===== src/rtl/dfii_init_pkg.sv =====
// rtl/dfii_init_pkg.sv - shared types, CSR offsets and step helpers for the DFII init sequencer
// Purpose: CSR word offsets relative to DFII_CONTROL, DFII control/command bit values,
//          the step opcode and FSM state enums, the step record and its builders.
// Ports:   none (package).
package dfii_init_pkg;

   localparam int NUM_STEPS = 30;
   localparam int IDX_W     = $clog2(NUM_STEPS + 1);

   // CSR word offsets from DFII_CONTROL
   localparam logic [2:0] CTRL  = 3'd0;
   localparam logic [2:0] CMD   = 3'd1;
   localparam logic [2:0] ISSUE = 3'd2;
   localparam logic [2:0] ADDR  = 3'd3;
   localparam logic [2:0] BADDR = 3'd4;

   // DFII_CONTROL bits
   localparam logic [31:0] DFII_SEL     = 32'h01;
   localparam logic [31:0] DFII_CKE     = 32'h02;
   localparam logic [31:0] DFII_ODT     = 32'h04;
   localparam logic [31:0] DFII_RESET_N = 32'h08;

   // p0 command bits
   localparam logic [31:0] CMD_CS  = 32'h01;
   localparam logic [31:0] CMD_WE  = 32'h02;
   localparam logic [31:0] CMD_CAS = 32'h04;
   localparam logic [31:0] CMD_RAS = 32'h08;

   localparam logic [31:0] CMD_MRS  = CMD_RAS | CMD_CAS | CMD_WE | CMD_CS;
   localparam logic [31:0] CMD_ZQCL = CMD_WE | CMD_CS;

   typedef enum logic [1:0] {OP_WRITE, OP_WAIT, OP_END} op_e;

   // ST_STEP is the one-cycle decode gap between steps; it keeps cyc low between writes.
   typedef enum logic [2:0] {
      ST_IDLE, ST_STEP, ST_WRITE, ST_WAIT, ST_DONE, ST_ERROR
   } state_e;

   typedef struct packed {
      op_e         op;
      logic [2:0]  offset;
      logic [31:0] data;
   } step_t;

   function automatic step_t step_wr(input logic [2:0] off, input logic [31:0] data);
      step_t s;
      s.op     = OP_WRITE;
      s.offset = off;
      s.data   = data;
      return s;
   endfunction

   function automatic step_t step_wait(input logic [31:0] cycles);
      step_t s;
      s.op     = OP_WAIT;
      s.offset = CTRL;
      s.data   = cycles;
      return s;
   endfunction

   function automatic step_t step_end();
      step_t s;
      s.op     = OP_END;
      s.offset = CTRL;
      s.data   = 32'd0;
      return s;
   endfunction

   // One of the four writes of a DFII command: address, bank address, command, issue.
   function automatic step_t step_cmd(input logic [1:0] sub, input logic [31:0] addr,
                                      input logic [31:0] ba, input logic [31:0] cmd);
      case (sub)
         2'd0:    return step_wr(ADDR, addr);
         2'd1:    return step_wr(BADDR, ba);
         2'd2:    return step_wr(CMD, cmd);
         default: return step_wr(ISSUE, 32'd1);
      endcase
   endfunction

   function automatic state_e op_to_state(input op_e op);
      case (op)
         OP_WRITE: return ST_WRITE;
         OP_WAIT:  return ST_WAIT;
         default:  return ST_DONE;
      endcase
   endfunction

endpackage


===== src/rtl/dfii_init_rom.sv =====
// rtl/dfii_init_rom.sv - combinational step table of the DDR3 DFII init sequence
// Purpose: maps a step index to {op, CSR offset, data}; for OP_WAIT data is the cycle count.
// Ports:   i_index  step index
//          o_op     step opcode (write / wait / end)
//          o_offset CSR word offset from DFII_CONTROL
//          o_data   write data or wait cycle count
module dfii_init_rom
   import dfii_init_pkg::*;
#(
   parameter int unsigned T_RESET_CYC = 50000,
   parameter int unsigned T_CKE_CYC   = 50000,
   parameter int unsigned T_MRD_CYC   = 200,
   parameter int unsigned T_ZQ_CYC    = 200,
   parameter logic [31:0] MR0         = 32'h320,
   parameter logic [31:0] MR1         = 32'h6,
   parameter logic [31:0] MR2         = 32'h200,
   parameter logic [31:0] MR3         = 32'h0
) (
   input  logic [IDX_W-1:0] i_index,
   output op_e              o_op,
   output logic [2:0]       o_offset,
   output logic [31:0]      o_data
);

   step_t      w_step;
   logic [1:0] w_mrs_sub;

   // MRS groups start at step 7, so the sub-step is (index - 7) mod 4 == (index + 1) mod 4.
   assign w_mrs_sub = i_index[1:0] + 2'd1;

   always_comb begin
      w_step = step_end();
      case (i_index)
         5'd0:                      w_step = step_wr(CTRL, DFII_CKE | DFII_ODT | DFII_RESET_N);
         5'd1:                      w_step = step_wr(ADDR, 32'd0);
         5'd2:                      w_step = step_wr(BADDR, 32'd0);
         5'd3:                      w_step = step_wr(CTRL, DFII_ODT | DFII_RESET_N);
         5'd4:                      w_step = step_wait(32'(T_RESET_CYC));
         5'd5:                      w_step = step_wr(CTRL, DFII_CKE | DFII_ODT | DFII_RESET_N);
         5'd6:                      w_step = step_wait(32'(T_CKE_CYC));
         5'd7, 5'd8, 5'd9, 5'd10:   w_step = step_cmd(w_mrs_sub, MR2, 32'd2, CMD_MRS);
         5'd11, 5'd12, 5'd13, 5'd14: w_step = step_cmd(w_mrs_sub, MR3, 32'd3, CMD_MRS);
         5'd15, 5'd16, 5'd17, 5'd18: w_step = step_cmd(w_mrs_sub, MR1, 32'd1, CMD_MRS);
         5'd19, 5'd20, 5'd21, 5'd22: w_step = step_cmd(w_mrs_sub, MR0, 32'd0, CMD_MRS);
         5'd23:                     w_step = step_wait(32'(T_MRD_CYC));
         // A10 high selects ZQCL (long calibration)
         5'd24, 5'd25, 5'd26, 5'd27: w_step = step_cmd(i_index[1:0], 32'h400, 32'd0, CMD_ZQCL);
         5'd28:                     w_step = step_wait(32'(T_ZQ_CYC));
         5'd29:                     w_step = step_wr(CTRL, DFII_SEL);
         default:                   w_step = step_end();
      endcase
   end

   assign o_op     = w_step.op;
   assign o_offset = w_step.offset;
   assign o_data   = w_step.data;

endmodule


===== src/rtl/dfii_init_sequencer.sv =====
// rtl/dfii_init_sequencer.sv - DDR3 power-up sequencer, Wishbone master on the DFII CSR bus
// Purpose: replays reset/CKE, MR2/MR3/MR1/MR0, ZQCL and hands control to hardware.
// Build option: DFII_INIT_TIMEOUT_EN - abandon a write after ACK_TIMEOUT cycles without ack
//               and enter ERROR; without it WRITE waits forever and o_error is 0.
// Ports:   i_clk, i_rst (async, active high), i_start (pulse)
//          o_busy, o_done, o_error status
//          o_wb_adr/o_wb_dat_w/o_wb_sel/o_wb_cyc/o_wb_stb/o_wb_we, i_wb_ack Wishbone master
module dfii_init_sequencer
   import dfii_init_pkg::*;
#(
   parameter logic [29:0] CSR_BASE    = 30'h2400,
   parameter int unsigned T_RESET_CYC = 50000,
   parameter int unsigned T_CKE_CYC   = 50000,
   parameter int unsigned T_MRD_CYC   = 200,
   parameter int unsigned T_ZQ_CYC    = 200,
   parameter logic [31:0] MR0         = 32'h320,
   parameter logic [31:0] MR1         = 32'h6,
   parameter logic [31:0] MR2         = 32'h200,
   parameter logic [31:0] MR3         = 32'h0,
   parameter int unsigned ACK_TIMEOUT = 1024
) (
   input  logic        i_clk,
   input  logic        i_rst,
   input  logic        i_start,
   output logic        o_busy,
   output logic        o_done,
   output logic        o_error,
   output logic [29:0] o_wb_adr,
   output logic [31:0] o_wb_dat_w,
   output logic [3:0]  o_wb_sel,
   output logic        o_wb_cyc,
   output logic        o_wb_stb,
   output logic        o_wb_we,
   input  logic        i_wb_ack
);

   state_e           r_state, w_next;
   logic [IDX_W-1:0] r_index, w_rom_idx;
   logic [31:0]      r_wait;
   op_e              w_op;
   logic [2:0]       w_offset;
   logic [31:0]      w_data;
   logic             w_accept, w_wr_done, w_wait_done, w_tmo_hit, w_cyc;

   assign w_accept    = i_start &&
                        (r_state == ST_IDLE || r_state == ST_DONE || r_state == ST_ERROR);
   // On acceptance the table is read at step 0 so the first step starts immediately.
   assign w_rom_idx   = w_accept ? '0 : r_index;
   assign w_wr_done   = (r_state == ST_WRITE) && i_wb_ack;
   assign w_wait_done = (r_state == ST_WAIT) && (r_wait == 32'd0);

   dfii_init_rom #(
      .T_RESET_CYC (T_RESET_CYC),
      .T_CKE_CYC   (T_CKE_CYC),
      .T_MRD_CYC   (T_MRD_CYC),
      .T_ZQ_CYC    (T_ZQ_CYC),
      .MR0         (MR0),
      .MR1         (MR1),
      .MR2         (MR2),
      .MR3         (MR3)
   ) u_rom (
      .i_index  (w_rom_idx),
      .o_op     (w_op),
      .o_offset (w_offset),
      .o_data   (w_data)
   );

`ifdef DFII_INIT_TIMEOUT_EN
   logic [31:0] r_tmo;

   assign w_tmo_hit = (r_tmo == 32'(ACK_TIMEOUT - 1));

   always_ff @(posedge i_clk or posedge i_rst) begin
      if (i_rst)
         r_tmo <= '0;
      else if (r_state == ST_WRITE && !i_wb_ack)
         r_tmo <= r_tmo + 32'd1;
      else
         r_tmo <= '0;
   end
`else
   logic w_unused_ack_timeout;

   assign w_tmo_hit            = 1'b0;
   assign w_unused_ack_timeout = (ACK_TIMEOUT == 0);
`endif

   always_ff @(posedge i_clk or posedge i_rst) begin
      if (i_rst)
         r_state <= ST_IDLE;
      else
         r_state <= w_next;
   end

   always_comb begin
      w_next = r_state;
      case (r_state)
         ST_IDLE, ST_DONE, ST_ERROR: if (i_start) w_next = op_to_state(w_op);
         ST_STEP:  w_next = op_to_state(w_op);
         ST_WRITE: begin
            if (i_wb_ack)
               w_next = ST_STEP;
            else if (w_tmo_hit)
               w_next = ST_ERROR;
         end
         ST_WAIT:  if (w_wait_done) w_next = ST_STEP;
         default:  w_next = ST_IDLE;
      endcase
   end

   // Step index and wait counter
   always_ff @(posedge i_clk or posedge i_rst) begin
      if (i_rst) begin
         r_index <= '0;
         r_wait  <= '0;
      end else begin
         if (w_accept)
            r_index <= '0;
         else if (w_wr_done || w_wait_done)
            r_index <= r_index + IDX_W'(1);

         // Load N-1 on entry so WAIT lasts exactly N cycles; N = 0 behaves as 1.
         if (w_next == ST_WAIT && r_state != ST_WAIT)
            r_wait <= (w_data == 32'd0) ? 32'd0 : w_data - 32'd1;
         else if (r_state == ST_WAIT && r_wait != 32'd0)
            r_wait <= r_wait - 32'd1;
      end
   end

   // Bus outputs follow the state register directly, so an async reset drops cyc at once.
   assign w_cyc = (r_state == ST_WRITE);

   always_comb begin
      o_busy     = (r_state == ST_STEP) || (r_state == ST_WRITE) || (r_state == ST_WAIT);
      o_done     = (r_state == ST_DONE);
`ifdef DFII_INIT_TIMEOUT_EN
      o_error    = (r_state == ST_ERROR);
`else
      o_error    = 1'b0;
`endif
      o_wb_cyc   = w_cyc;
      o_wb_stb   = w_cyc;
      o_wb_we    = w_cyc;
      o_wb_sel   = w_cyc ? 4'hF : 4'h0;
      o_wb_adr   = w_cyc ? CSR_BASE + 30'(w_offset) : 30'd0;
      o_wb_dat_w = w_cyc ? w_data : 32'd0;
   end

endmodule


===== config.mk =====
export PLATFORM = asap7
export DESIGN_NAME = dfii_init_sequencer
export DESIGN_NICKNAME = d
export VERILOG_FILES = /design/src/rtl/dfii_init_pkg.sv /design/src/rtl/dfii_init_rom.sv /design/src/rtl/dfii_init_sequencer.sv
export SDC_FILE = /design/constraint.sdc
export NUM_CORES = 1
export LEC_CHECK = 0
export ABC_CLOCK_PERIOD_IN_PS = 780
export BUFFER_PORTS_ARGS = -buffer_cell BUFx2_ASAP7_75t_R
export CAP_MARGIN = 0
export CORE_ASPECT_RATIO = 0.5
export CORE_MARGIN = 1
export CORE_UTILIZATION = 60
export CORNER = TC
export CTS_CLUSTER_DIAMETER = 25
export DETAILED_ROUTE_END_ITERATION = 7
export PLACE_DENSITY = 0.92
export SYNTH_ARGS = -nofsm -noshare
export SYNTH_HDL_FRONTEND = slang
export SYNTH_SLANG_ARGS = --single-unit

===== constraint.sdc =====
# times in ps, capacitances in fF
create_clock -name i_clk -period 780 [get_ports i_clk]
set_input_delay 156 -clock i_clk [delete_from_list [all_inputs] [get_ports i_clk]]
set_output_delay 156 -clock i_clk [all_outputs]
set_load 5 [all_outputs]

==> metrics.md, run 1 <==
| Metric | Value |
|---|---|
| Outcome | complete, no violations |
| Max Slew Vio Count | 0 |
| Grt ovf | 0 |
| Post-synthesis cell area | roughly 47 um^2 |
| Crit path DAT | 384 ps |
| Layout area overhead | 5.10% |
| CP endpoint kind | output pin |
| Total Neg Setup Slack | 0 ps |
| DRT iter0 DRCs | 103 |
| WL M2 | 293 um |
| Crit Path Category | flop to output pin |
| Post-CTS Setup Repair Bufs | 0 |
| Setup-failing EPs final | 0 |
| Worst Tran Pin Value | 154 ps |
| Die area | 119 um^2 |
| Simple-Gate Fraction of Synth Area | 0.258 |
| CTS tree | done |
| Largest net degree at the start of global routing | approximately 40 |
| Layout Cells excl Fill | 465 |
| Number of global-route vias before repair | 2,977 |
| Max clock buf depth | 2 |
| CTS resizes | 0 |
| Flop-to-flop setup slack | 377 ps |
| Ys Warns | 1 |
| Worst R2R End | r_wait[2] |
| Antenna Cells | 0 |
| Core area | 73.8 um^2 |
| Row count | 22 |
| Reg clk slew, reported paths | about 24 ps |
| Synth Register Bits | 40 |
| Drt pass-1 iters | 4 |
| DR vias/cell | 7.21 |
| Sequential share of the synthesized area | 0.325 |
| Most frequent cells in the layout | TIELOx1 (45), DFFASRHQNx1 (40), TIEHIx1 (40) |
| MaxCap Viol Count | 0 |
| Initial Utilization | 0.632 |
| Die Y | 8.23 um |
| M3 WL | 389 um |
| Num CTS Buffers | 5 |
| CTS sink count | 40 |
| First-pass GRT wire length | 1370 um |
| WL/cell | 1.80 um |
| Share of layout cells above drive strength 1 | 0.290 |
| # IOs | 76 |
| Crit Path Max Fanout | 18 |
| Critical path destination | o_wb_dat_w[3] |
| DRT Wirelength | 837 um |
| Final antenna-violating net count | 0 |
| GR Util All Layers | 0.0867 |
| Netlist cell types | 34 |
| RSZ-0062 raised after global routing | no |
| Fmax | 1850 MHz |
| VDD IR max | 0.00191 V |
| H-tree levels | 2 |
| Clk Latency, worst-skew pair | 56 ps |
| Post-detail-place hpwl | ~600 um |
| Final hold viol count | 0 |
| Hold buffer count at cts | 0 |
| Startpoint types | flop |
| Routed vias | 3,352 |
| Nets | about 420 |
| Syn_area_per_cell | 0.125 um^2 |
| Final period util | 0.693 |
| Routability Congestion | 0.521 |
| Depth of the most critical reg-to-reg path | 6 |
| Adder-Cell Fraction of Synth Area | 0 |
| Crit path from | r_index[0] |
| Compound-Gate Fraction of Synth Area | 0.238 |
| Routed wl M4 | 120 um |
| Largest family of logic cells by synthesized area | simple AND/OR/NAND/NOR gates |
| # port buffers | 30 |
| P_leak | 36.9 nW |
| Power density over the cells | 6470 nW/um^2 |
| XOR/XNOR share of the synthesized area | 0.0344 |
| Worst Skew | between 4 and 5 ps |
| Reg-to-reg startpoint | r_index[4] |
| Root Driver | BUFx4 |
| Die width | between 10 and 15 um |
| Min Tclk post-route | 540 ps |
| Max-slew headroom | 0.520 |
| Placed cells | 457 |
| DRC violations left | 0 |
| Synth Instances | 372 |
| Commonest non-fill, non-tap cell in the layout | TIELOx1 |
| Worst min path class | flop to flop |
| CP Data Required Time | 624 ps |
| Tot Pwr | 0.317 mW |
## critical path: stages, from the launching register on
cell and delay [ps]:
DFFASRHQNx1 120, INVx1 52, AND2x2 38, OR3x1 28
OA211x2 35, OA21x2 25, BUFx2 27
## where the power goes
part / internal, mW / total [mW] / switching, mW
Clock: 0.0177 / 0.0378 / 0.0200
Combinational: 0.0826 / 0.186 / 0.104
Sequential: 0.0655 / 0.0927 / 0.0272
Total: 0.166 / 0.317 / 0.151
## area by class of cell
cell class                 count  area (um^2)
timing repair buffer          31         2.27
fill                         387         24.8
inverter                      23         1.01
tap                           44         1.28
clock buffer                   7        0.758
tie                           85         3.72
sequential                    40         15.2
multi-input combinational    234         24.7
clock inverter                 1       0.0875
## cells in the mapped netlist
cell          n  area [um^2]
AND2x2       30         2.62
AND3x1       29         2.54
AND3x2        3        0.306
AND3x4        2        0.408
AND4x1       10         1.02
AND4x2        2        0.233
AND5x1        1        0.117
AND5x2        1        0.292
AO21x1       32         2.80
AO221x1       4        0.583
AO22x1        4        0.525
AO32x1        4        0.467
AOI211x1     10         1.75
AOI21x1       9         1.05
AOI22x1       3        0.437
BUFx12f       1        0.262
BUFx2        70         5.10
BUFx6f        2        0.292
DFFASRHQNx1  40         15.2
INVx1        23         1.01
NAND2x1      18         1.57
NAND3x1       3        0.481
NOR2x1       11        0.962
OA211x2      13         1.52
OA21x2       17         1.74
OAI21x1       2        0.233
OR2x2         5        0.437
OR3x1         8        0.700
OR4x1         2        0.204
OR5x1         1        0.117
TIEHIx1       1       0.0437
TIELOx1       1       0.0437
XNOR2x2       9         1.44
XOR2x2        1        0.160
## flip-flops by register name (all words and copies together) (netlist names)
signal,flops
r_wait,32
r_state,3
r_index,5
## worst min-delay path by stage
stage                     startpoint         end  slack (ps)  cells past startpoint
final                     r_wait[31]  r_wait[31]          62                      1
after global routing      r_wait[31]  r_wait[31]          64                      1
after CTS                 r_wait[31]  r_wait[31]          61                      1
after detailed placement  r_wait[31]  r_wait[31]          61                      1
after global placement    r_wait[31]  r_wait[31]          59                      1
after floorplan           r_wait[31]  r_wait[31]          56                      1
## kinds of logic (layout without fill, tap and decap cells)
logic type / count (synthesis) / in the layout
simple gates: 126 / 126
compound gates: 98 / 98
buf+inv: 96 / 62
flops: 40 / 40
xor+xnor: 10 / 10
other cells: 2 / 85
## stage by stage
stage / setup WS (ps) / cell area, um^2 / hold slack [ps] / util
finish: 240 / 49.0 / 62.0 / 0.664
global route: 231 / 49.0 / 63.7 / 0.664
CTS: 243 / 49.0 / 61.2 / 0.664
detailed placement: 278 / 48.2 / 60.8 / 0.653
global placement: 281 / 48.2 / 59.4 / 0.653
floorplan: 315 / 50.3 / 55.9 / -
## layer usage
| layer | part of all wire | global-route usage | vias to the layer above |
|---|---|---|---|
| M1 | - | - | 1254 |
| M2 | 0.35 | 0.207 | 1778 |
| M3 | 0.46 | 0.161 | 276 |
| M4 | 0.14 | 0.0285 | 44 |
| M5 | 0.041 | 0.0296 | 0 |
| M6 | 0 | 0 | 0 |
| M7 | 0 | 0 | - |
Power figures use the tool's default switching activity.
==> inputs of run 2 (changes only) <==
Settings changed: ABC_AREA from default to 1, ABC_CLOCK_PERIOD_IN_PS 780 to 544, CORE_UTILIZATION 60 to 57, PLACE_DENSITY 0.92 to 0.88.
Clock period 780 ps to 544 ps, I/O delays scaled along.
==> metrics.md, run 2 <==
| Metric | Value |
|---|---|
| Synth Instances | 430 (+16%) |
| Die Y | 8.78 um (+6.7%) |
| Final hold viol count | 0 (unchanged) |
| Netlist cell types | 37 (+8.8%) |
| Min Tclk post-route | 530 ps |
| Crit path DAT | 421 ps (+37 ps) |
| Crit Path Category | flop to output pin |
| Antenna Cells | 0 (unchanged) |
| DRT iter0 DRCs | 77 (-25%) |
| Die width | 15.6 um (+7.6%) |
| Num CTS Buffers | 5 (unchanged) |
| Fin util | 0.648 (-0.0164) |
| Top cell type by total area after synthesis | DFFASRHQNx1 |
| Largest Register | r_wait |
| Routability Congestion | 0.534 (+2.5%) |
| DRC violations left | 0 (unchanged) |
| Max-slew headroom | 0.539 (+0.0185) |
| M3 WL | 453 um (+16%) |
| Syn_area_per_cell | 0.122 um^2 (-2.7%) |
| Max Slew Vio Count | 0 (unchanged) |
| Startpoint types | flop |
| Routed vias | 3,621 (+8.0%) |
| H-tree levels | 2 (unchanged) |
| WL M2 | 343 um (+17%) |
| Core area | 87.5 um^2 (+19%) |
| Reg clk slew, reported paths | 25 ps (+2 ps) |
| Power density over the cells | 11,800 nW/um^2 (+83%) |
| Most used cell, CP | NOR2x2 |
| VDD IR max | 0.00259 V (+36%) |
| Reg-to-reg startpoint | r_wait[0] |
| Worst min path class | flop to flop |
| Setup-failing EPs final | 0 (unchanged) |
| Post-detail-place hpwl | 716 um (+17%) |
| Max clock buf depth | 2 (unchanged) |
| DR vias/cell | 6.62 (-8.2%) |
| CTS tree | done |
| DRT Wirelength | 939 um (+12%) |
| Crit-path cells | INVx3, NOR2x2, NOR2x2, NOR2x2, INVx2, OR3x1, NAND3x1, NOR2x1, OR3x1, AOI21x1, BUFx2 |
| CTS sink count | 40 (unchanged) |
| Final period util | 0.974 |
| Ys Warns | 1 (unchanged) |
| Synth Register Bits | 40 (unchanged) |
| Area contributors post-synth | DFFASRHQNx1 (29%), NAND2x1 (8.8%), BUFx2 (8.6%) |
| Crit Path Max Fanout | 9 (-9) |
| Drt pass-1 iters | 3 (-1) |
| Fmax | approximately 1900 MHz |
| P_leak | 42.1 nW (+14%) |
| Die area | 137 um^2 (+15%) |
| Final antenna-violating net count | 0 (unchanged) |
| Max FFs per register | 32 (unchanged) |
| Grt ovf | 0 (unchanged) |
| GR Util All Layers | 0.0838 (-0.00285) |
| Post-synthesis cell area | 52.4 um^2 (+12%) |
| Total Neg Setup Slack | 0 ps (unchanged) |
| Clk Latency, worst-skew pair | 57 ps (about the same) |
| Most numerous cell in the Yosys netlist | BUFx2 |
| WL/cell | 1.72 um (-4.6%) |
| Hold path startpoint | r_wait[2] |
| CP endpoint kind | output pin |
| Hold buffer count at cts | 0 (unchanged) |
| Crit path from | r_state[2] |
| Most frequent cells in the layout | NAND2x1 (53), NOR2x1 (49), TIELOx1 (45) |
| CP Data Required Time | 435 ps (-189 ps) |
| Nets | 502 (+18%) |
| Routed wl M4 | 113 um (-5.8%) |
| Share of layout cells above drive strength 1 | 0.242 (-0.0473) |
| Initial Utilization | 0.599 (-0.0325) |
| Commonest non-fill, non-tap cell in the layout | NAND2x1 |
| Worst Skew | 4.36 ps (+0.328 ps) |
| First-pass GRT wire length | 1530 um (+11%) |
| CP max stage delay | 79 ps (-41 ps) |
| Layout area overhead | 8.06% |
| Biggest registers after layout | r_wait x32, r_index x5, r_state x3 |
| Root Driver | BUFx4 |
| # IOs | 76 (unchanged) |
| Number of global-route vias before repair | 3,290 (+11%) |
| Sequential share of the synthesized area | 0.289 (-0.0361) |
| Outcome | complete, no violations |
| # port buffers | 30 (unchanged) |
| Post-synth top area share | 0.289 (-0.0361) |
| Post-synth top cells | BUFx2 (62), NAND2x1 (53), NOR2x1 (49), DFFASRHQNx1 (40), INVx1 (33) |
| Worst Tran Pin Value | 148 ps (-5.92 ps) |
| # fillers | 435 (+12%) |
| Top FF cell, synth | DFFASRHQNx1 |
| Crit-path slowest cell | DFFASRHQNx1 |
| Row count | 24 (+9.1%) |
| Largest net degree at the start of global routing | 41 (unchanged) |
| MaxCap Viol Count | 0 (unchanged) |
| FFs w/ async S/R, synth | 1.00 (unchanged) |
[run 2: changes by cell type in the layout (fill, tap and decap cells not counted), moves of 14 or more]
| cell | change |
|---|---|
| AND2x2 | -15 |
| AND3x1 | -14 |
| AOI21x1 | +16 |
| BUFx3 | +15 |
| NAND2x1 | +35 |
| NOR2x1 | +38 |
| OAI21x1 | +17 |
[run 2: what timing repair did]
action	CTS	global route
gates resized for setup	0	1
endpoints found under the hold margin	0	0
endpoints found under the setup margin	2	3
setup buffers	3	7
cloned	0	0
pin swaps	0	1
[run 2: area by class of cell]
type / instances / area, um^2 / area share
Timing Repair Buffer: 46 / 3.59 / 0.0633
Tap cell: 48 / 1.40 / 0.0247
Inverter: 37 / 1.72 / 0.0304
Sequential cell: 40 / 15.2 / 0.268
Clock inverter: 1 / 0.0729 / 0.00129
Clock buffer: 7 / 0.860 / 0.0152
Multi-Input combinational cell: 283 / 30.2 / 0.532
Tie cell: 85 / 3.72 / 0.0656
[run 2: critical path: cells and delay by family, from the launching register on]
family          cells  cell delay [ps]
compound gates      1               12
buf+inv             3               75
flops               1               79
simple gates        7              193
[run 2: path summary, 6_finish.rpt]
path | depth (start not counted) | end | slack, ps
max | 11 | o_wb_adr[1] | 14
min | 1 | r_wait[2] | 57
max reg2reg | 11 | r_wait[8] | 83
min reg2reg | 1 | r_wait[2] | 57
max in group asynchronous | 3 | r_wait[21] | 419
min in group asynchronous | 3 | r_wait[31] | 88
[run 2: cell families (layout without fill, tap and decap cells)]
kind of cell    count (synthesis)  after routing  share of synthesized area
compound gates                 95             95                      0.203
flops                          40             40                      0.289
buf+inv                       105             91                      0.135
other cells                     2             85                    0.00167
simple gates                  171            171                      0.320
xor+xnor                       17             17                     0.0520
[run 2: per-layer routing]
metal  up-vias  part of all wire  global-route usage
M1        1386                 -                   -
M7           -                 0                   0
M3         241              0.48               0.167
M4          37              0.12              0.0284
M5           0             0.031              0.0196
M2        1957              0.37               0.192
M6           0                 0                   0
[run 2: through the flow]
stage	setup WS [ps]	hold WS [ps]	area (um^2)	total power, mW	std cells
after floorplan	71.1	55.4	56.1	0.563	513
after global placement	35.9	58.2	54.9	0.589	529
after detailed placement	32.0	58.3	54.9	0.594	529
after CTS	2.68	57.6	56.0	0.657	540
after global routing	-1.33	58.4	56.7	0.693	547
final	14.1	57.0	56.7	0.669	547
[run 2: report_power, final]
group	switching [mW]	total (mW)	internal (mW)
Clock	0.0295	0.0591	0.0296
Combinational	0.275	0.442	0.167
Sequential	0.0461	0.168	0.122
Total	0.351	0.669	0.319
==> inputs of run 3 (changes only) <==
Settings changed: ABC_AREA 1 to 0, CORE_UTILIZATION 57 to 56, PLACE_DENSITY 0.88 to 0.87.
==> metrics.md, run 3 (synthesized netlist as in run 1, its figures left out) <==
| Metric | Value |
|---|---|
| Outcome | complete, no violations |
| Busiest grt layer | M2 |
| Most frequent cells in the layout | TIELOx1 (45), DFFASRHQNx1 (40), TIEHIx1 (40) |
| Tot Pwr | 0.455 mW (-32%) |
| Clk Latency, worst-skew pair | 56 ps (-2 ps) |
| Worst Skew | 3.34 ps (-1.02 ps) |
| Layout area overhead | 5.47% |
| CP endpoint kind | output pin |
| Max Slew Vio Count | 0 (unchanged) |
| Reg-to-reg startpoint | r_index[4] |
| CTS resizes | 0 (unchanged) |
| Final hold viol count | 0 (unchanged) |
| First-pass GRT wire length | 1400 um (-8.6%) |
| Routability Congestion | 0.520 (-2.7%) |
| Die area | 126 um^2 (-7.9%) |
| Root Driver | BUFx4 |
| Crit Path Max Fanout | 19 (+10) |
| Die width | 14.9 um (-4.2%) |
| Nets | 426 (-15%) |
| Max clock buf depth | 2 (unchanged) |
| Share of layout cells above drive strength 1 | 0.291 (+0.0490) |
| CP Data Required Time | 435 ps (about the same) |
| DRT iter0 DRCs | 87 (+13%) |
| WL/cell | 1.83 um (+6.5%) |
| Flop-to-flop setup slack | 143 ps (+60 ps) |
| Hold buffer count at cts | 0 (unchanged) |
| Post-CTS Setup Repair Bufs | 0 (-3) |
| Die Y | 8.45 um (-3.8%) |
| Largest Register | r_wait |
| Final period util | 0.895 (-0.0792) |
| Worst R2R End | r_wait[2] |
| DRT Wirelength | 856 um (-8.8%) |
| M4 usage in global routing | 0.0192 (-0.00920) |
| Core area | 79.8 um^2 (-8.8%) |
| Crit Path Category | flop to output pin |
| VDD IR max | 0.00271 V (+4.9%) |
| Row count | 23 (-4.2%) |
| Antenna Cells | 0 (unchanged) |
| DRC violations left | 0 (unchanged) |
| Reg clk slew, reported paths | 23 ps (-3 ps) |
| CTS tree | done |
| H-tree levels | 2 (unchanged) |
| RSZ-0062 raised after global routing | no |
| Drt pass-1 iters | 4 (+1) |
| Num CTS Buffers | 5 (unchanged) |
| Hold path startpoint | r_wait[31] |
| Max FFs per register | 32 (unchanged) |
| DR vias/cell | 7.23 (+9.3%) |
| Commonest non-fill, non-tap cell in the layout | TIELOx1 |
| P_leak | 37.1 nW (-12%) |
| Routed vias | 3,385 (-6.5%) |
| GR Util All Layers | 0.0836 (-0.000167) |
| CTS sink count | 40 (unchanged) |
| Worst Tran Pin Value | 193 ps (+45.9 ps) |
| # port buffers | 30 (unchanged) |
| GRT M2 Usage | 0.195 (+0.00319) |
| # IOs | 76 (unchanged) |
| Setup-failing EPs final | 0 (unchanged) |
| Worst Hold Path Cells | 1 (unchanged) |
| Power density over the cells | 9240 nW/um^2 (-22%) |
| Worst min path class | flop to flop |
| Startpoint types | flop |
| MaxCap Viol Count | 0 (unchanged) |
| Depth of the most critical reg-to-reg path | 6 (-5) |
| Crit path DAT | 378 ps (-43 ps) |
| Total Neg Setup Slack | 0 ps (unchanged) |
| Grt ovf | 0 (unchanged) |
| Fmax | 2050 MHz (+8.8%) |
| Max-slew headroom | 0.395 (-0.143) |
| Final antenna-violating net count | 0 (unchanged) |
| Hold Path Sink | r_wait[31] |
| Initial Utilization | 0.584 (-0.0153) |
| Largest net degree at the start of global routing | 25 (-39%) |
| Biggest registers after layout | r_wait x32, r_index x5, r_state x3 |
| Number of global-route vias before repair | 3,034 (-7.8%) |
| Post-detail-place hpwl | 644 um (-10%) |
| Min Tclk post-route | 487 ps (-43.1 ps) |
| M3 Resource Use GR | 0.167 (+0.000203) |
## run 3: cell types whose count changed in the layout (fill, tap and decap cells not counted), sizes merged, moves of 16 or more
cell | before | now
NAND2 | 56 | 18
AND3 | 15 | 34
NOR2 | 58 | 11
OAI21 | 19 | 2
AOI21 | 25 | 9
## run 3: power breakdown
group	switching [mW]	leakage, nW	internal, mW	total (mW)
logic	0.156	29.9	0.120	0.276
clock network	0.0270	0.972	0.0262	0.0531
registers	0.0318	6.20	0.0939	0.126
total	0.214	37.1	0.240	0.455
## run 3: layer usage
metal	wire, um	vias up	part of all wire
M7	0	-	0
M3	410	271	0.48
M1	-	1257	-
M4	87	46	0.10
M6	0	0	0
M2	324	1811	0.38
M5	33	0	0.039
## run 3: worst max-delay path: stages, from the launching register on
cell         delay, ps
DFFASRHQNx1        119
INVx1               32
AND2x2              37
AO21x1              26
OA211x2             32
OR4x1               38
INVx1                9
BUFx2               27
## run 3: cell type report
type	count	area (um^2)
clock buffer	7	0.787
fill	423	30.6
inverter	23	1.01
multi-input combinational	234	24.7
sequential	40	15.2
tap	46	1.34
tie	85	3.72
timing repair buffer	33	2.45
## run 3: stage by stage
stage          instances   util  instance area, um^2  hold WS [ps]  setup WS [ps]
2_1_floorplan        455      -                 50.3          55.9            174
3_3_place_gp         461  0.606                 48.4          58.0            130
3_5_place_dp         461  0.606                 48.4          59.0            126
4_1_cts              468  0.616                 49.2          58.4           62.8
5_1_grt              468  0.616                 49.2          60.3           50.4
6_report             468  0.616                 49.2          57.8           57.2
## run 3: how the worst max path moves through the flow
| stage | slack [ps] | startpoint | cells past startpoint | endpoint |
|---|---|---|---|---|
| final | 57 | r_index[3] | 7 | o_wb_dat_w[0] |
| after global placement | 130 | r_index[3] | 7 | o_wb_dat_w[0] |
| after detailed placement | 126 | r_index[3] | 7 | o_wb_dat_w[0] |
| after global routing | 50 | r_index[3] | 7 | o_wb_dat_w[0] |
| after CTS | 63 | r_index[3] | 7 | o_wb_dat_w[0] |
| after floorplan | 174 | i_start | 5 | o_wb_dat_w[6] |
